File: src/rtl/mem_lsu_if.sv
// Data-bus interface between the load/store unit (master) and the memory system (slave).
// The request side holds steady from acceptance until the one-cycle ack.
interface mem_lsu_if;
    logic        dbus_req;
    logic        dbus_we;
    logic [31:0] dbus_addr;
    logic [31:0] dbus_wdata;
    logic [3:0]  dbus_wstrb;
    logic        dbus_ack;
    logic [31:0] dbus_rdata;

    modport master (
        output dbus_req, dbus_we, dbus_addr, dbus_wdata, dbus_wstrb,
        input  dbus_ack, dbus_rdata
    );

    modport slave (
        input  dbus_req, dbus_we, dbus_addr, dbus_wdata, dbus_wstrb,
        output dbus_ack, dbus_rdata
    );
endinterface

File: src/rtl/mem_lsu.sv
// MEM stage load/store unit: issues one outstanding data-bus request at a time,
// formats store lanes, extracts load data and writes the MEM/WB register.
module mem_lsu (
    input  logic        clk,
    input  logic        rst_n,
    input  logic        ex_valid,
    input  logic        mem_read,
    input  logic        mem_write,
    input  logic [2:0]  funct3,
    input  logic [31:0] addr,
    input  logic [31:0] store_data,
    input  logic [4:0]  rd,
    input  logic        reg_write,
    mem_lsu_if.master   dbus,
    output logic        stall,
    output logic        wb_valid,
    output logic        wb_reg_write,
    output logic [4:0]  wb_rd,
    output logic [31:0] wb_data,
    output logic        misalign
);

    typedef enum logic {IDLE, BUSY} state_e;
    typedef enum logic [1:0] {SZ_B, SZ_H, SZ_W} size_e;

    function automatic size_e size_of(input logic [2:0] f);
        case (f)
            3'b000, 3'b100: size_of = SZ_B;
            3'b001, 3'b101: size_of = SZ_H;
            default:        size_of = SZ_W;
        endcase
    endfunction

    state_e state, state_nxt;

    // Request registers, held until ack.
    logic        req_q;
    logic        we_q;
    logic [31:0] addr_q;
    logic [31:0] wdata_q;
    logic [3:0]  wstrb_q;

    // Fields needed at ack time to build the writeback.
    size_e       lat_size;
    logic        lat_unsigned;
    logic [1:0]  lat_off;
    logic [4:0]  lat_rd;
    logic        lat_reg_write;
    logic        lat_load;

    // Decode of the instruction currently in EX/MEM.
    size_e       cur_size;
    logic        is_mem_op;
    logic        is_load;
    logic        misaligned;
    logic        accept;
    logic [31:0] st_wdata;
    logic [3:0]  st_wstrb;

    // Load extraction from the returned word.
    logic [7:0]  ld_byte;
    logic [15:0] ld_half;
    logic [31:0] ld_value;

    assign cur_size   = size_of(funct3);
    assign is_mem_op  = ex_valid & (mem_read | mem_write);
    assign is_load    = mem_read;
    assign misaligned = ((cur_size == SZ_H) & addr[0]) |
                        ((cur_size == SZ_W) & (addr[1:0] != 2'b00));
    assign accept     = is_mem_op & ~misaligned;

    // NOTE: every always_comb output gets a default first, so no path leaves
    // a signal unassigned and no latch is inferred.
    always_comb begin
        st_wdata = store_data;
        st_wstrb = 4'b1111;
        case (cur_size)
            SZ_B: begin
                st_wdata = {4{store_data[7:0]}};
                st_wstrb = 4'b0001 << addr[1:0];
            end
            SZ_H: begin
                st_wdata = {2{store_data[15:0]}};
                st_wstrb = addr[1] ? 4'b1100 : 4'b0011;
            end
            default: ;
        endcase
    end

    always_comb begin
        ld_byte  = 8'(dbus.dbus_rdata >> {lat_off, 3'b000});
        ld_half  = lat_off[1] ? dbus.dbus_rdata[31:16] : dbus.dbus_rdata[15:0];
        ld_value = dbus.dbus_rdata;
        case (lat_size)
            SZ_B:    ld_value = lat_unsigned ? {24'h0, ld_byte} : {{24{ld_byte[7]}}, ld_byte};
            SZ_H:    ld_value = lat_unsigned ? {16'h0, ld_half} : {{16{ld_half[15]}}, ld_half};
            default: ;
        endcase
    end

    // NOTE: sequential state uses non-blocking assignments so every flop
    // samples the pre-edge values regardless of statement order.
    always_ff @(posedge clk or negedge rst_n) begin
        if (!rst_n) state <= IDLE;
        else        state <= state_nxt;
    end

    // stall is forced low in reset because ex_valid may be driven while held.
    always_comb begin
        state_nxt = state;
        stall     = 1'b0;
        case (state)
            IDLE: begin
                if (accept) begin
                    state_nxt = BUSY;
                    stall     = 1'b1;
                end
            end
            BUSY: begin
                stall = ~dbus.dbus_ack;
                if (dbus.dbus_ack) state_nxt = IDLE;
            end
            default: state_nxt = IDLE;
        endcase
        if (!rst_n) stall = 1'b0;
    end

    always_ff @(posedge clk or negedge rst_n) begin
        if (!rst_n) begin
            req_q         <= 1'b0;
            we_q          <= 1'b0;
            addr_q        <= '0;
            wdata_q       <= '0;
            wstrb_q       <= '0;
            lat_size      <= SZ_W;
            lat_unsigned  <= 1'b0;
            lat_off       <= '0;
            lat_rd        <= '0;
            lat_reg_write <= 1'b0;
            lat_load      <= 1'b0;
            wb_valid      <= 1'b0;
            wb_reg_write  <= 1'b0;
            wb_rd         <= '0;
            wb_data       <= '0;
            misalign      <= 1'b0;
        end else begin
            misalign <= 1'b0;
            case (state)
                IDLE: begin
                    if (!ex_valid) begin
                        wb_valid     <= 1'b0;
                        wb_reg_write <= 1'b0;
                    end else if (!is_mem_op) begin
                        wb_valid     <= 1'b1;
                        wb_data      <= addr;
                        wb_rd        <= rd;
                        wb_reg_write <= reg_write;
                    end else if (misaligned) begin
                        // Faulting access retires as a non-writing instruction.
                        wb_valid     <= 1'b1;
                        wb_data      <= addr;
                        wb_rd        <= rd;
                        wb_reg_write <= 1'b0;
                        misalign     <= 1'b1;
                    end else begin
                        wb_valid      <= 1'b0;
                        wb_reg_write  <= 1'b0;
                        req_q         <= 1'b1;
                        we_q          <= mem_write & ~is_load;
                        addr_q        <= {addr[31:2], 2'b00};
                        wdata_q       <= is_load ? 32'h0 : st_wdata;
                        wstrb_q       <= is_load ? 4'h0 : st_wstrb;
                        lat_size      <= cur_size;
                        lat_unsigned  <= funct3[2];
                        lat_off       <= addr[1:0];
                        lat_rd        <= rd;
                        lat_reg_write <= reg_write;
                        lat_load      <= is_load;
                    end
                end
                BUSY: begin
                    if (dbus.dbus_ack) begin
                        req_q        <= 1'b0;
                        wb_valid     <= 1'b1;
                        wb_rd        <= lat_rd;
                        wb_data      <= ld_value;
                        wb_reg_write <= lat_load & lat_reg_write;
                    end else begin
                        wb_valid     <= 1'b0;
                    end
                end
                default: ;
            endcase
        end
    end

    assign dbus.dbus_req   = req_q;
    assign dbus.dbus_we    = we_q;
    assign dbus.dbus_addr  = addr_q;
    assign dbus.dbus_wdata = wdata_q;
    assign dbus.dbus_wstrb = wstrb_q;

endmodule

File: src/flat_wrapper.sv
// flat-port wrapper written by rule: the top's interface ports become plain ports
module mem_lsu_flat 
  (clk, rst_n, ex_valid, mem_read, mem_write, funct3, addr, store_data, rd, reg_write, stall, wb_valid, wb_reg_write, wb_rd, wb_data, misalign, dbus_dbus_req, dbus_dbus_we, dbus_dbus_addr, dbus_dbus_wdata, dbus_dbus_wstrb, dbus_dbus_ack, dbus_dbus_rdata);
  mem_lsu_if dbus_i ();
  input  logic clk;
  input  logic rst_n;
  input  logic ex_valid;
  input  logic mem_read;
  input  logic mem_write;
  input  logic [2:0] funct3;
  input  logic [31:0] addr;
  input  logic [31:0] store_data;
  input  logic [4:0] rd;
  input  logic reg_write;
  output logic stall;
  output logic wb_valid;
  output logic wb_reg_write;
  output logic [4:0] wb_rd;
  output logic [31:0] wb_data;
  output logic misalign;
  output wire logic [$bits(dbus_i.dbus_req)-1:0] dbus_dbus_req;
  output wire logic [$bits(dbus_i.dbus_we)-1:0] dbus_dbus_we;
  output wire logic [$bits(dbus_i.dbus_addr)-1:0] dbus_dbus_addr;
  output wire logic [$bits(dbus_i.dbus_wdata)-1:0] dbus_dbus_wdata;
  output wire logic [$bits(dbus_i.dbus_wstrb)-1:0] dbus_dbus_wstrb;
  input wire logic [$bits(dbus_i.dbus_ack)-1:0] dbus_dbus_ack;
  input wire logic [$bits(dbus_i.dbus_rdata)-1:0] dbus_dbus_rdata;
  assign dbus_dbus_req = dbus_i.dbus_req;
  assign dbus_dbus_we = dbus_i.dbus_we;
  assign dbus_dbus_addr = dbus_i.dbus_addr;
  assign dbus_dbus_wdata = dbus_i.dbus_wdata;
  assign dbus_dbus_wstrb = dbus_i.dbus_wstrb;
  assign dbus_i.dbus_ack = dbus_dbus_ack;
  assign dbus_i.dbus_rdata = dbus_dbus_rdata;
  mem_lsu u_core (.clk(clk), .rst_n(rst_n), .ex_valid(ex_valid), .mem_read(mem_read), .mem_write(mem_write), .funct3(funct3), .addr(addr), .store_data(store_data), .rd(rd), .reg_write(reg_write), .dbus(dbus_i), .stall(stall), .wb_valid(wb_valid), .wb_reg_write(wb_reg_write), .wb_rd(wb_rd), .wb_data(wb_data), .misalign(misalign));
endmodule
File: config.mk
export PLATFORM = ihp-sg13g2
export DESIGN_NAME = mem_lsu_flat
export DESIGN_NICKNAME = d
export VERILOG_FILES = /design/src/rtl/mem_lsu_if.sv /design/src/rtl/mem_lsu.sv /design/src/flat_wrapper.sv
export SDC_FILE = /design/constraint.sdc
export NUM_CORES = 1
export LEC_CHECK = 0
export ABC_CLOCK_PERIOD_IN_PS = 2500
export BUFFER_PORTS_ARGS = -buffer_cell sg13g2_buf_2
export CAP_MARGIN = 25
export CORE_MARGIN = 17
export CORE_UTILIZATION = 56
export CTS_CLUSTER_SIZE = 4
export DETAILED_ROUTE_END_ITERATION = 16
export HOLD_SLACK_MARGIN = 0.08
export PLACE_DENSITY = 0.91
export SYNTH_ARGS = -nofsm -noshare
export SYNTH_HDL_FRONTEND = slang
export SYNTH_SLANG_ARGS = --single-unit
File: constraint.sdc
create_clock -name clk -period 2.5 [get_ports clk]
set_input_delay 0.375 -clock clk [delete_from_list [all_inputs] [get_ports clk]]
set_output_delay 0.375 -clock clk [all_outputs]
set_load 0.01 [all_outputs]
==> results_tabular.tex, run 1 <==
\begin{tabular}{lr}
\hline
Metric & Value \\
\hline
\multicolumn{2}{l}{\textbf{Finish}} \\
Footprint of the multi-input gates & between 0.004 and 0.005 mm2 \\
Number of inserted filler cells in the final layout & between 800 and 900 \\
Fraction of layout instances using a drive strength above 1 & slightly below 30\% \\
Area occupied by registers & around 0.0059 mm2 \\
Most common cell after layout, fill and taps aside & sg13g2\_buf\_2 \\
Area growth from synthesis to layout & 30.8\% \\
Diode insertion count for antenna repair & 0 \\
Final net count & approximately 1000 \\
Commonest cells after routing, fill and taps aside & 224 x sg13g2\_buf\_2, 121 x sg13g2\_dfrbpq\_1, 84 x sg13g2\_buf\_1 \\
\multicolumn{2}{l}{\textbf{GRT}} \\
Vias in the first global route & between 5000 and 6000 \\
Pin count of the biggest net entering global routing & 17 \\
Number of antenna violations at the first check in global routing & 0 \\
Total overflow reported by the global router & 0 \\
First-pass GRT wire length & between 40000 and 50000 um \\
Gr usage total & approximately an eighth \\
\multicolumn{2}{l}{\textbf{Synth}} \\
Share of Yosys cell area claimed by the top area cell type & between 50\% and 60\% \\
Leading area contributor after synthesis & sg13g2\_dfrbpq\_1 \\
Post-synthesis cell count & around 630 \\
Number of storage elements in the synthesis netlist & 121 \\
Synthesized cell area & 0.0113 mm2 \\
Seq/Total Area, Yosys & 52.6\% \\
Post-synthesis cell type count & 31 \\
Synth Warn \# & 1 \\
Most used DFF post-synth & sg13g2\_dfrbpq\_1 \\
Post-synthesis average cell area & about 18 um2 \\
Ranking of synthesized cells by area & sg13g2\_dfrbpq\_1 53\%, sg13g2\_mux2\_1 8.5\%, sg13g2\_o21ai\_1 6.5\%, sg13g2\_nand2\_1 4.6\%, sg13g2\_a21o\_1 3.4\% \\
\multicolumn{2}{l}{\textbf{Timing}} \\
RSZ-0062 raised after global routing & no \\
Number of max-fanout violations in the final report & 1 \\
Final setup margin & slightly below 0.8 ns \\
Minimum clock period after layout & 1.72 ns \\
Slew Viols, Final & 0 \\
Final worst-path cycle share & a little under 70\% \\
Setup-violating endpoint count in the final report & 0 \\
Number of endpoints with negative hold slack in the final report & 0 \\
Worst Tran Pin Value & 0.260 ns \\
Worst-case headroom to the max-slew limit & between 80\% and 90\% \\
Post-route setup TNS & 0 ns \\
Peak clock frequency supported by timing & about 600 MHz \\
Final worst clock skew & roughly 0.018 ns \\
\multicolumn{2}{l}{\textbf{Setup path}} \\
Register-to-register setup slack & about 0.89 ns \\
List of cells traversed by the critical path & nor2b\_2 > nand2b\_1 > nand2b\_1 > o21ai\_1 > and2\_1 > buf\_2 \\
Kind of launch point of the worst setup path & flip-flop \\
Most common cell on crit path & sg13g2\_nand2b\_1 \\
Startpoint of the worst register-to-register path & u\_core.lat\_off[1]\$\_DFFE\_PN0P\_ \\
Data arrival time at the worst-slack endpoint & 1.34 ns \\
Worst R2R End & u\_core.wb\_data[25]\$\_DFFE\_PN0P\_ \\
Crit Path Category & flip-flop to output port \\
Critical-path cell with the highest stage delay & sg13g2\_dfrbpq\_1 \\
Depth of the worst register-to-register path & 8 \\
Launch point of the critical path & u\_core.state\$\_DFF\_PN0\_ \\
Stage delay of the slowest cell on the critical path & $\sim$0.24 ns \\
Capturing instance or port of the critical path & stall \\
Req. time, crit path & 2.12 ns \\
Worst-path maximum fanout & 8 \\
Capturing element type of the critical path & output port \\
\multicolumn{2}{l}{\textbf{Floorplanning}} \\
TAP cells & 0 \\
Die extent in y & between 150 and 200 um \\
Starting Density & a little under three fifths \\
X dimension of the die & $\sim$180 um \\
Total die area & 0.0309 mm2 \\
Row count & 37 \\
Count of boundary I/O pins & 222 \\
Core region area & between 0.015 and 0.02 mm2 \\
\multicolumn{2}{l}{\textbf{Drt}} \\
Antenna-violating nets left & 0 \\
Routed via count divided by cell count & 6.34 \\
Iteration-0 DRC count of the detailed router & 432 \\
Drt wl/cell & just over 30 um \\
TritonRoute pass-1 iters & 4 \\
Via total after detailed routing & between 5000 and 6000 \\
DRC violations left & 0 \\
Final wirelength & around 29000 um \\
\multicolumn{2}{l}{\textbf{Clock network}} \\
CTS tree & done \\
Number of CTS-inserted buffers & 49 \\
Max Root-Sink Buffers & 3 \\
Clock Latency Late Sink & 0.37 ns \\
Num Clock Sinks & about 120 \\
Post-CTS Setup Bufs & 0 \\
Clock slew seen by the registers of the worst setup and hold paths & $\sim$0.020 ns \\
Clk Tree Root Cell & sg13g2\_buf\_8 \\
Number of H-tree branching levels & 5 \\
Count of instances resized after the clock tree is built & 0 \\
Hold-fix buffers, CTS & 0 \\
\multicolumn{2}{l}{\textbf{Min path}} \\
Hold Crit Class & input port to flip-flop \\
\multicolumn{2}{l}{\textbf{Place}} \\
Placer Congestion & 0.591 \\
Count of port buffers added during placement & $\sim$220 \\
Pre-CTS setup slack & about 0.7 ns \\
Detailed Place HPWL & around 22000 um \\
\multicolumn{2}{l}{\textbf{Pwr}} \\
Static leakage power & between 0.4 and 0.5 uW \\
Areal power density over the cells & approximately 500 mW/mm2 \\
Worst vdd rail ir drop & 0.00801 V \\
\multicolumn{2}{l}{\textbf{Run}} \\
Number of max-cap violations & 0 \\
\multicolumn{2}{l}{\textbf{Status}} \\
Violated checks & fanout limit \\
Result of the run & complete, but fails checks \\
\hline
\end{tabular}
[kinds of logic (layout without fill, tap and decap cells)]
| group | Yosys count | after routing | synth area share, % |
|---|---|---|---|
| muxes | 54 | 54 | 8.87 |
| AOI/OAI and AO/OA | 176 | 176 | 16.1 |
| other | 1 | 2 | 0.0644 |
| DFF | 121 | 121 | 52.6 |
| and+or+nand+nor | 193 | 193 | 14.6 |
| buffers and inverters | 82 | 390 | 7.83 |
[where the power goes]
group          switching [uW]  internal, uW
Combinational             689           605
Sequential                200          3270
Clock                     758          1900
[registers in the layout, summed over array words and instances, names as in the netlist]
| signal | flops |
|---|---|
| u_core.lat_unsigned | 1 |
| u_core.lat_size | 2 |
| u_core.state | 1 |
| u_core.lat_load | 1 |
| u_core.lat_off | 2 |
| u_core.dbus.dbus_req | 1 |
| u_core.dbus.dbus_addr | 30 |
| u_core.dbus.dbus_we | 1 |
| u_core.dbus.dbus_wstrb | 4 |
| u_core.wb_rd | 5 |
| u_core.wb_data | 32 |
| u_core.wb_valid | 1 |
| u_core.lat_rd | 5 |
| u_core.lat_reg_write | 1 |
| u_core.misalign | 1 |
| u_core.wb_reg_write | 1 |
| u_core.dbus.dbus_wdata | 32 |
[synthesized netlist by cell type (3+ instances only)]
cell	n
sg13g2_dfrbpq_1	121
sg13g2_o21ai_1	81
sg13g2_nand2_1	72
sg13g2_mux2_1	53
sg13g2_a21oi_1	33
sg13g2_a21o_1	30
sg13g2_nand2b_1	28
sg13g2_nor3_1	28
sg13g2_inv_1	24
sg13g2_buf_1	23
sg13g2_nor2b_1	22
sg13g2_a22oi_1	19
sg13g2_nand3_1	19
sg13g2_a221oi_1	13
sg13g2_buf_4	13
sg13g2_buf_2	10
sg13g2_buf_8	8
sg13g2_and2_1	7
sg13g2_nor2_1	5
sg13g2_nand3b_1	3
[per-layer routing]
metal	up-vias	GRT usage, %	routed length, um
Metal1	2886	-	-
Metal2	2768	30.7	14500
Metal3	269	19.4	12900
Metal4	13	0.687	1600
Metal5	-	0.251	213
[final cells by class]
type / count / share of cell area (%)
flip-flops and latches: 121 / 40.2
repair buffers: 308 / 17.9
inverters: 26 / 1.06
clock buffers: 49 / 10.2
tie cells: 2 / 0.0985
clock inverters: 7 / 0.259
multi-input cells: 423 / 30.2
[stage by stage]
stage	std cells	hold slack, ns	cell area (um2)	total power [uW]	util, %
global route	936	0.161	14700	7670	74.6
finish	936	0.205	14700	7420	74.6
floorplan	628	0.287	11300	4140	-
detailed placement	880	0.276	13200	4740	66.8
CTS	936	0.197	14700	7430	74.6
global placement	880	0.271	13200	4690	66.8
[worst min-delay path by stage]
stage | from | endpoint | slack [ns] | cells past startpoint
6_report | funct3[2] | u_core.lat_unsigned$_DFFE_PN0P_ | 0.20 | 2
5_1_grt | funct3[2] | u_core.lat_unsigned$_DFFE_PN0P_ | 0.16 | 2
4_1_cts | funct3[2] | u_core.lat_unsigned$_DFFE_PN0P_ | 0.20 | 2
3_5_place_dp | u_core.wb_data[0]$_DFFE_PN0P_ | u_core.wb_data[0]$_DFFE_PN0P_ | 0.28 | 2
3_3_place_gp | u_core.dbus.dbus_addr[19]$_DFFE_PN0P_ | u_core.dbus.dbus_addr[19]$_DFFE_PN0P_ | 0.27 | 2
2_1_floorplan | u_core.dbus.dbus_wdata[0]$_DFFE_PN0P_ | u_core.dbus.dbus_wdata[0]$_DFFE_PN0P_ | 0.29 | 2
[worst max-delay path: cells and delay by family (launching register included)]
family                 cells  cell delay [ns]
AND/OR/NAND/NOR            4             0.57
AO/OA/AOI/OAI              1             0.10
flip-flops                 1             0.24
buffers and inverters      1             0.08
No activity file was read; power rests on OpenSTA's default activity.
==> inputs of run 2 (changes only) <==
--- a/config.mk
+++ b/config.mk
@@ -5,15 +5,16 @@
 export SDC_FILE = /design/constraint.sdc
 export NUM_CORES = 1
 export LEC_CHECK = 0
-export ABC_CLOCK_PERIOD_IN_PS = 2500
+export ABC_AREA = 1
+export ABC_CLOCK_PERIOD_IN_PS = 1780
 export BUFFER_PORTS_ARGS = -buffer_cell sg13g2_buf_2
 export CAP_MARGIN = 25
 export CORE_MARGIN = 17
-export CORE_UTILIZATION = 56
+export CORE_UTILIZATION = 52
 export CTS_CLUSTER_SIZE = 4
 export DETAILED_ROUTE_END_ITERATION = 16
 export HOLD_SLACK_MARGIN = 0.08
-export PLACE_DENSITY = 0.91
+export PLACE_DENSITY = 0.85
 export SYNTH_ARGS = -nofsm -noshare
 export SYNTH_HDL_FRONTEND = slang
 export SYNTH_SLANG_ARGS = --single-unit
==> constraint.sdc (replaced) <==
create_clock -name clk -period 1.78 [get_ports clk]
set_input_delay 0.267 -clock clk [delete_from_list [all_inputs] [get_ports clk]]
set_output_delay 0.267 -clock clk [all_outputs]
set_load 0.01 [all_outputs]
==> run 2 against run 1 <==
Against the previous run:
- critical path type unchanged
- setup slack got worse by 0.64 ns
- critical path depth increased by 2
- via count increased by 4.9%
- first-iteration DRC count increased by 12%
- combinational power increased by 32%
- the run still ends with fanout limit unresolved
- non-clock buffer count increased by 14
- largest power group unchanged
- register-to-register slack got worse by 0.55 ns
- routed wire length increased by 4.5%
==> results_tabular.tex, run 2 <==
\begin{tabular}{lr}
\hline
Metric & Value \\
\hline
\multicolumn{2}{l}{\textbf{Clock network}} \\
Num Clock Sinks & 121 (unchanged) \\
Count of instances resized after the clock tree is built & 0 (unchanged) \\
CTS tree & done \\
Clk Tree Root Cell & sg13g2\_buf\_8 \\
Number of H-tree branching levels & 5 (unchanged) \\
Clock slew seen by the registers of the worst setup and hold paths & 0.02 ns (about the same) \\
Clock Latency Late Sink & 0.37 ns (about the same) \\
Number of CTS-inserted buffers & 49 (unchanged) \\
Max Root-Sink Buffers & 3 (unchanged) \\
\multicolumn{2}{l}{\textbf{Floorplanning}} \\
Total die area & 0.0329 mm2 (+6.5\%) \\
Count of boundary I/O pins & 222 (unchanged) \\
TAP cells & 0 (unchanged) \\
Starting Density & 53.6\% (-3.5 points) \\
X dimension of the die & 181 um (+3.2\%) \\
Die extent in y & 181 um (+3.2\%) \\
Core region area & 0.0211 mm2 (+6.9\%) \\
Row count & 38 (+2.7\%) \\
\multicolumn{2}{l}{\textbf{Synth}} \\
Number of storage elements in the synthesis netlist & 121 (unchanged) \\
Synthesized cell area & 0.0113 mm2 (+0.34\%) \\
Most frequent cell after synthesis & sg13g2\_nand2\_1 \\
Post-synthesis cell type count & 28 (-9.7\%) \\
Post-synthesis cell count & 730 (+16\%) \\
Post-synthesis average cell area & 15.5 um2 (-14\%) \\
Seq/Total Area, Yosys & 52.4\% (-0.18 points) \\
Synth Warn \# & 1 (unchanged) \\
Ranking of synthesized cells by area & sg13g2\_dfrbpq\_1 52\%, sg13g2\_nand2\_1 12\%, sg13g2\_o21ai\_1 7.3\%, sg13g2\_mux2\_1 5.0\%, sg13g2\_nor2\_1 4.4\% \\
Most used DFF post-synth & sg13g2\_dfrbpq\_1 \\
Share of Yosys cell area claimed by the top area cell type & 52.4\% (-0.18 points) \\
Synth top cells by count & 188 x sg13g2\_nand2\_1, 121 x sg13g2\_dfrbpq\_1, 91 x sg13g2\_o21ai\_1, 68 x sg13g2\_nor2\_1, 60 x sg13g2\_inv\_1 \\
Leading area contributor after synthesis & sg13g2\_dfrbpq\_1 \\
\multicolumn{2}{l}{\textbf{Finish}} \\
Most common cell after layout, fill and taps aside & sg13g2\_buf\_2 \\
Number of cells in the finished layout apart from fillers & 1066 (+14\%) \\
Final Core Density & 71.6\% (-3.1 points) \\
Commonest cells after routing, fill and taps aside & 222 x sg13g2\_buf\_2, 188 x sg13g2\_nand2\_1, 121 x sg13g2\_dfrbpq\_1 \\
Number of inserted filler cells in the final layout & 964 (+16\%) \\
Fraction of layout instances using a drive strength above 1 & 27.0\% (-2.7 points) \\
Diode insertion count for antenna repair & 0 (unchanged) \\
Final net count & 1172 (+12\%) \\
Area growth from synthesis to layout & 33.6\% \\
\multicolumn{2}{l}{\textbf{Timing}} \\
Worst-case headroom to the max-slew limit & 88.3\% (-1.3 points) \\
Peak clock frequency supported by timing & just over 600 MHz \\
RSZ-0062 raised after global routing & no \\
Number of endpoints with negative hold slack in the final report & 0 (unchanged) \\
Minimum clock period after layout & 1.63 ns \\
Slew Viols, Final & 0 (unchanged) \\
Worst Tran Pin Value & 0.292 ns (+0.0320 ns) \\
Final worst clock skew & 0.0133 ns (-0.00447 ns) \\
Final setup margin & 0.149 ns (-0.635 ns) \\
Number of max-fanout violations in the final report & 1 (unchanged) \\
Post-route setup TNS & 0 ns (unchanged) \\
Final worst-path cycle share & around nine tenths \\
Setup-violating endpoint count in the final report & 0 (unchanged) \\
\multicolumn{2}{l}{\textbf{Min path}} \\
Hold Crit Class & input port to flip-flop \\
\multicolumn{2}{l}{\textbf{Setup path}} \\
Most common cell on crit path & sg13g2\_buf\_2 \\
Worst-path maximum fanout & 8 (unchanged) \\
Stage delay of the slowest cell on the critical path & 0.22 ns (-0.02 ns) \\
Kind of launch point of the worst setup path & flip-flop \\
Crit Path Category & flip-flop to output port \\
Data arrival time at the worst-slack endpoint & 1.36 ns (+0.02 ns) \\
Capturing element type of the critical path & output port \\
Req. time, crit path & 1.51 ns (-0.61 ns) \\
List of cells traversed by the critical path & inv\_8 > nand2\_1 > nor2\_1 > nand2\_2 > buf\_2 > nand2b\_1 > and2\_1 > buf\_2 \\
Critical-path cell with the highest stage delay & sg13g2\_dfrbpq\_1 \\
\multicolumn{2}{l}{\textbf{Pwr}} \\
Areal power density over the cells & 680 mW/mm2 (+35\%) \\
Static leakage power & 0.497 uW (+12\%) \\
Worst vdd rail ir drop & 0.00910 V (+14\%) \\
\multicolumn{2}{l}{\textbf{GRT}} \\
Number of antenna violations at the first check in global routing & 0 (unchanged) \\
Pin count of the biggest net entering global routing & 17 (unchanged) \\
First-pass GRT wire length & 43500 um (about the same) \\
Gr usage total & 11.7\% (-0.76 points) \\
Vias in the first global route & 6088 (+1.8\%) \\
Total overflow reported by the global router & 0 (unchanged) \\
\multicolumn{2}{l}{\textbf{Drt}} \\
TritonRoute pass-1 iters & 5 (+1) \\
Final wirelength & 30500 um (+4.5\%) \\
Drt wl/cell & 28.6 um (-8.3\%) \\
Routed via count divided by cell count & 5.84 (-7.9\%) \\
Iteration-0 DRC count of the detailed router & 482 (+12\%) \\
Metal3 wirelength from detailed routing & 13500 um (+5.0\%) \\
Length of routed wiring on Metal2 & 15500 um (+7.0\%) \\
DRC violations left & 0 (unchanged) \\
Routed Metal4 length & 1460 um (-8.7\%) \\
Via total after detailed routing & 6227 (+4.9\%) \\
Antenna-violating nets left & 0 (unchanged) \\
\multicolumn{2}{l}{\textbf{Run}} \\
Number of max-cap violations & 0 (unchanged) \\
\multicolumn{2}{l}{\textbf{Place}} \\
Total placed cells including tap cells & 996 (+13\%) \\
Count of port buffers added during placement & 219 (unchanged) \\
Pre-CTS setup slack & 0.298 ns (-0.412 ns) \\
Placer Congestion & 0.575 (-2.7\%) \\
Detailed Place HPWL & 22600 um (+2.0\%) \\
\multicolumn{2}{l}{\textbf{Status}} \\
Violated checks & fanout limit \\
Result of the run & complete, but fails checks \\
\hline
\end{tabular}
==> run 2: cell type report <==
type | instances | area [um2] | area share (%)
clock buffers | 49 | 1500 | 9.96
clock inverters | 7 | 38.1 | 0.252
inverters | 66 | 403 | 2.67
multi-input cells | 499 | 4390 | 29.0
flip-flops and latches | 121 | 5930 | 39.2
tie cells | 2 | 14.5 | 0.0961
repair buffers | 322 | 2830 | 18.7
==> run 2: kinds of logic after synthesis <==
logic type             Yosys count  share of synthesized area [%]
other                            1                         0.0642
and+or+nand+nor                324                           22.1
DFF                            121                           52.4
AOI/OAI and AO/OA              144                           11.7
muxes                           31                           4.98
buffers and inverters          109                           8.70
==> run 2: stage by stage <==
step           hold WS, ns  power (uW)  cell area, um2
6_report            0.0927       10300           15100
5_1_grt             0.0798       10600           15100
4_1_cts             0.0809       10200           14900
3_5_place_dp         0.284        6460           13400
3_3_place_gp         0.278        6420           13400
2_1_floorplan        0.265        5640           11300
==> run 2: metal layers <==
layer   up-vias  GRT usage, %  part of all wire, %
Metal5        -             0                    0
Metal4        0         0.491                  4.8
Metal3      243          18.5                   44
Metal2     2865          29.0                   51
Metal1     3119             -                    -
==> run 2: timing repair <==
item / in CTS / in global routing
endpoints found under the setup margin: 0 / 1
hold buffers: 1 / 9
setup buffers: 0 / 4
endpoints found under the hold margin: 1 / 9
==> run 2: critical path: cells and delay by family, from the launching register on <==
kind,cells,cell delay (ns)
and+or+nand+nor,5,0.50
buffers and inverters,3,0.29
DFF,1,0.22
==> run 2: worst paths after layout <==
path                                                from                                    to  slack (ns)  cells after the start
setup / recovery                  u_core.state$_DFF_PN0_                                 stall        0.15                      8
hold / removal                                 funct3[2]       u_core.lat_unsigned$_DFFE_PN0P_        0.09                      3
setup reg to reg                  u_core.state$_DFF_PN0_        u_core.wb_data[17]$_DFFE_PN0P_        0.34                     11
hold reg to reg            u_core.wb_data[5]$_DFFE_PN0P_         u_core.wb_data[5]$_DFFE_PN0P_        0.29                      2
max in group asynchronous                          rst_n        u_core.wb_data[14]$_DFFE_PN0P_        1.01                      3
min in group asynchronous                          rst_n  u_core.dbus.dbus_addr[2]$_DFFE_PN0P_        0.29                      2
==> run 2: power by group <==
part | switching (uW) | total (uW) | internal [uW]
sequential | 259 | 4800 | 4540
combinational | 946 | 1700 | 754
clock | 1100 | 3770 | 2670
==> inputs of run 3 (changes only) <==
--- a/config.mk
+++ b/config.mk
@@ -6,15 +6,15 @@
 export NUM_CORES = 1
 export LEC_CHECK = 0
 export ABC_AREA = 1
-export ABC_CLOCK_PERIOD_IN_PS = 1780
+export ABC_CLOCK_PERIOD_IN_PS = 1500
 export BUFFER_PORTS_ARGS = -buffer_cell sg13g2_buf_2
 export CAP_MARGIN = 25
 export CORE_MARGIN = 17
-export CORE_UTILIZATION = 52
+export CORE_UTILIZATION = 47
 export CTS_CLUSTER_SIZE = 4
 export DETAILED_ROUTE_END_ITERATION = 16
 export HOLD_SLACK_MARGIN = 0.08
-export PLACE_DENSITY = 0.85
+export PLACE_DENSITY = 0.81
 export SYNTH_ARGS = -nofsm -noshare
 export SYNTH_HDL_FRONTEND = slang
 export SYNTH_SLANG_ARGS = --single-unit
==> constraint.sdc (replaced) <==
create_clock -name clk -period 1.5 [get_ports clk]
set_input_delay 0.225 -clock clk [delete_from_list [all_inputs] [get_ports clk]]
set_output_delay 0.225 -clock clk [all_outputs]
set_load 0.01 [all_outputs]
==> run 3 against run 2 <==
Against the previous run:
- the flow still finishes with violations (fanout limit)
- first-iteration DRC count down 6.8%
- total power up 19%
- register-to-register slack worse by 0.18 ns
- via count down 2.0%
- count of clock-buffer cells in the layout unchanged
- final cell count up 2.7%
- combinational power up 22%
- sequential power up 18%
- global-route usage down 0.58 points
- non-clock buffer count up 29
==> results_tabular.tex, run 3 (synthesis results as in run 2) <==
\begin{tabular}{lr}
\hline
Metric & Value \\
\hline
\multicolumn{2}{l}{\textbf{Status}} \\
Result of the run & complete, but fails checks \\
Violated checks & fanout limit \\
\multicolumn{2}{l}{\textbf{Timing}} \\
Number of max-fanout violations in the final report & 1 (unchanged) \\
Post-route setup TNS & 0 ns (unchanged) \\
Worst Tran Pin Value & 0.243 ns (-0.0491 ns) \\
Hold slack & 0.102 ns (+0.00960 ns) \\
Final worst-path cycle share & between 90\% and 100\% \\
Slew Viols, Final & 0 (unchanged) \\
Worst-case headroom to the max-slew limit & 90.3\% (+2.0 points) \\
Number of endpoints with negative hold slack in the final report & 0 (unchanged) \\
Minimum clock period after layout & about 1.5 ns \\
Peak clock frequency supported by timing & between 600 and 700 MHz \\
Setup-violating endpoint count in the final report & 0 (unchanged) \\
Final worst clock skew & 0.00854 ns (-0.00474 ns) \\
\multicolumn{2}{l}{\textbf{Clock network}} \\
Clock Latency Late Sink & 0.36 ns (about the same) \\
Num Clock Sinks & 121 (unchanged) \\
Max Root-Sink Buffers & 3 (unchanged) \\
Clk Tree Root Cell & sg13g2\_buf\_8 \\
CTS tree & done \\
Number of H-tree branching levels & 5 (unchanged) \\
Number of CTS-inserted buffers & 49 (unchanged) \\
Clock slew seen by the registers of the worst setup and hold paths & 0.02 ns (about the same) \\
\multicolumn{2}{l}{\textbf{Setup path}} \\
Req. time, crit path & 1.27 ns (-0.24 ns) \\
Kind of launch point of the worst setup path & flip-flop \\
Launch point of the critical path & u\_core.state\$\_DFF\_PN0\_ \\
Register-to-register setup slack & 0.16 ns (-0.18 ns) \\
CP delay by family, top & simple AND/OR/NAND/NOR gates \\
CP bufs+invs & 3 (unchanged) \\
Startpoint of the worst register-to-register path & u\_core.lat\_size[1]\$\_DFFE\_PN1P\_ \\
Depth of the worst register-to-register path & 9 (-2) \\
List of cells traversed by the critical path & inv\_8 > nand2\_1 > nor2\_2 > nand2\_2 > buf\_8 > nand2b\_1 > and2\_1 > buf\_2 \\
Count of cell instances traversed by the critical path & 8 (unchanged) \\
Worst R2R End & u\_core.wb\_data[11]\$\_DFFE\_PN0P\_ \\
Stage delay of the slowest cell on the critical path & 0.21 ns (about the same) \\
Capturing instance or port of the critical path & stall \\
Data arrival time at the worst-slack endpoint & 1.23 ns (-0.13 ns) \\
Worst-path maximum fanout & 8 (unchanged) \\
Capturing element type of the critical path & output port \\
Crit Path Category & flip-flop to output port \\
Critical-path cell with the highest stage delay & sg13g2\_dfrbpq\_2 \\
\multicolumn{2}{l}{\textbf{Floorplanning}} \\
Core region area & 0.0234 mm2 (+11\%) \\
X dimension of the die & 189 um (+4.2\%) \\
Starting Density & 48.4\% (-5.2 points) \\
Total die area & 0.0358 mm2 (+8.6\%) \\
Die extent in y & 189 um (+4.2\%) \\
Count of boundary I/O pins & 222 (unchanged) \\
TAP cells & 0 (unchanged) \\
Row count & 40 (+5.3\%) \\
\multicolumn{2}{l}{\textbf{Place}} \\
Placer Congestion & 0.578 (+0.54\%) \\
Total placed cells including tap cells & 997 (+0.10\%) \\
Count of port buffers added during placement & 219 (unchanged) \\
Detailed Place HPWL & 23000 um (+1.9\%) \\
\multicolumn{2}{l}{\textbf{Drt}} \\
Via total after detailed routing & 6101 (-2.0\%) \\
DRC violations left & 0 (unchanged) \\
Iteration-0 DRC count of the detailed router & 449 (-6.8\%) \\
TritonRoute pass-1 iters & 5 (unchanged) \\
Final wirelength & 29900 um (-2.1\%) \\
Drt wl/cell & 27.3 um (-4.7\%) \\
Antenna-violating nets left & 0 (unchanged) \\
Routed via count divided by cell count & 5.57 (-4.6\%) \\
\multicolumn{2}{l}{\textbf{Finish}} \\
Footprint of the multi-input gates & 0.00439 mm2 (about the same) \\
Commonest cells after routing, fill and taps aside & 227 x sg13g2\_buf\_2, 188 x sg13g2\_nand2\_1, 120 x sg13g2\_dfrbpq\_1 \\
Area growth from synthesis to layout & 38.3\% \\
Number of inserted filler cells in the final layout & 1137 (+18\%) \\
Final net count & 1201 (+2.5\%) \\
Most common cell after layout, fill and taps aside & sg13g2\_buf\_2 \\
Number of cells in the finished layout apart from fillers & 1095 (+2.7\%) \\
Diode insertion count for antenna repair & 0 (unchanged) \\
Fraction of layout instances using a drive strength above 1 & 27.2\% (+0.20 points) \\
Area occupied by registers & 0.00593 mm2 (about the same) \\
Final Core Density & 66.9\% (-4.7 points) \\
\multicolumn{2}{l}{\textbf{Pwr}} \\
Worst vdd rail ir drop & 0.0185 V (+100\%) \\
Static leakage power & 0.611 uW (+23\%) \\
Total Power & 12200 uW (+19\%) \\
Areal power density over the cells & 781 mW/mm2 (+15\%) \\
\multicolumn{2}{l}{\textbf{Min path}} \\
Hold Crit Class & input port to flip-flop \\
\multicolumn{2}{l}{\textbf{GRT}} \\
Number of antenna violations at the first check in global routing & 0 (unchanged) \\
First-pass GRT wire length & 44900 um (+3.2\%) \\
Vias in the first global route & 6373 (+4.7\%) \\
Gr usage total & 11.1\% (-0.58 points) \\
Pin count of the biggest net entering global routing & 17 (unchanged) \\
Total overflow reported by the global router & 0 (unchanged) \\
\multicolumn{2}{l}{\textbf{Run}} \\
Number of max-cap violations & 0 (unchanged) \\
\hline
\end{tabular}
run 3: changes by cell type in the layout (fill, tap and decap cells not counted), sizes merged:
| cell | previous run | this run |
|---|---|---|
| dlygate4sd3 | 10 | 39 |
run 3: worst reg2reg max path, delay by kind of cell, from the launching register on:
| kind | cells | stage delay, ns |
|---|---|---|
| buffers and inverters | 2 | 0.35 |
| DFF | 1 | 0.23 |
| and+or+nand+nor | 7 | 0.64 |
run 3: stage by stage:
stage / instance area [um2] / worst slack, ns
6_report: 15600 / 0.0478
5_1_grt: 15600 / -0.0191
4_1_cts: 15600 / 0.0300
3_5_place_dp: 13400 / 0.116
3_3_place_gp: 13400 / 0.145
2_1_floorplan: 11300 / 0.428
run 3: where the power goes:
group / switching, uW / internal (uW) / total [uW]
combinational: 1130 / 952 / 2080
clock: 1270 / 3170 / 4440
sequential: 292 / 5390 / 5680
total: 2690 / 9510 / 12200
run 3: worst min path at each step:
stage | startpoint | to | depth (start not counted)
after floorplan | u_core.lat_load$_DFFE_PN0P_ | u_core.lat_load$_DFFE_PN0P_ | 2
after global placement | u_core.dbus.dbus_addr[2]$_DFFE_PN0P_ | u_core.dbus.dbus_addr[2]$_DFFE_PN0P_ | 2
after CTS | addr[6] | u_core.dbus.dbus_addr[6]$_DFFE_PN0P_ | 2
final | store_data[9] | u_core.dbus.dbus_wdata[9]$_DFFE_PN0P_ | 3
after global routing | store_data[4] | u_core.dbus.dbus_wdata[4]$_DFFE_PN0P_ | 3
after detailed placement | u_core.wb_data[22]$_DFFE_PN0P_ | u_core.wb_data[22]$_DFFE_PN0P_ | 2
run 3: routing by layer:
metal / GRT usage, % / vias to the layer above / routed length [um]
Metal1: - / 3181 / -
Metal2: 26.7 / 2742 / 14700
Metal3: 17.8 / 176 / 13700
Metal4: 0.910 / 2 / 1440
Metal5: 0 / - / 11
run 3: layout make-up:
| class | count | area share, % |
|---|---|---|
| clock inverters | 7 | 0.244 |
| repair buffers | 351 | 21.4 |
| multi-input cells | 499 | 28.1 |
| clock buffers | 49 | 9.62 |
| tie cells | 2 | 0.0929 |
| flip-flops and latches | 121 | 37.9 |
| inverters | 66 | 2.58 |
run 3: timing repair:
item	in CTS	in global routing
pin swaps	0	0
resized for setup	4	1
hold buffers	37	2
hold endpoints to repair	37	2
setup buffers	0	3
endpoints found under the setup margin	1	1
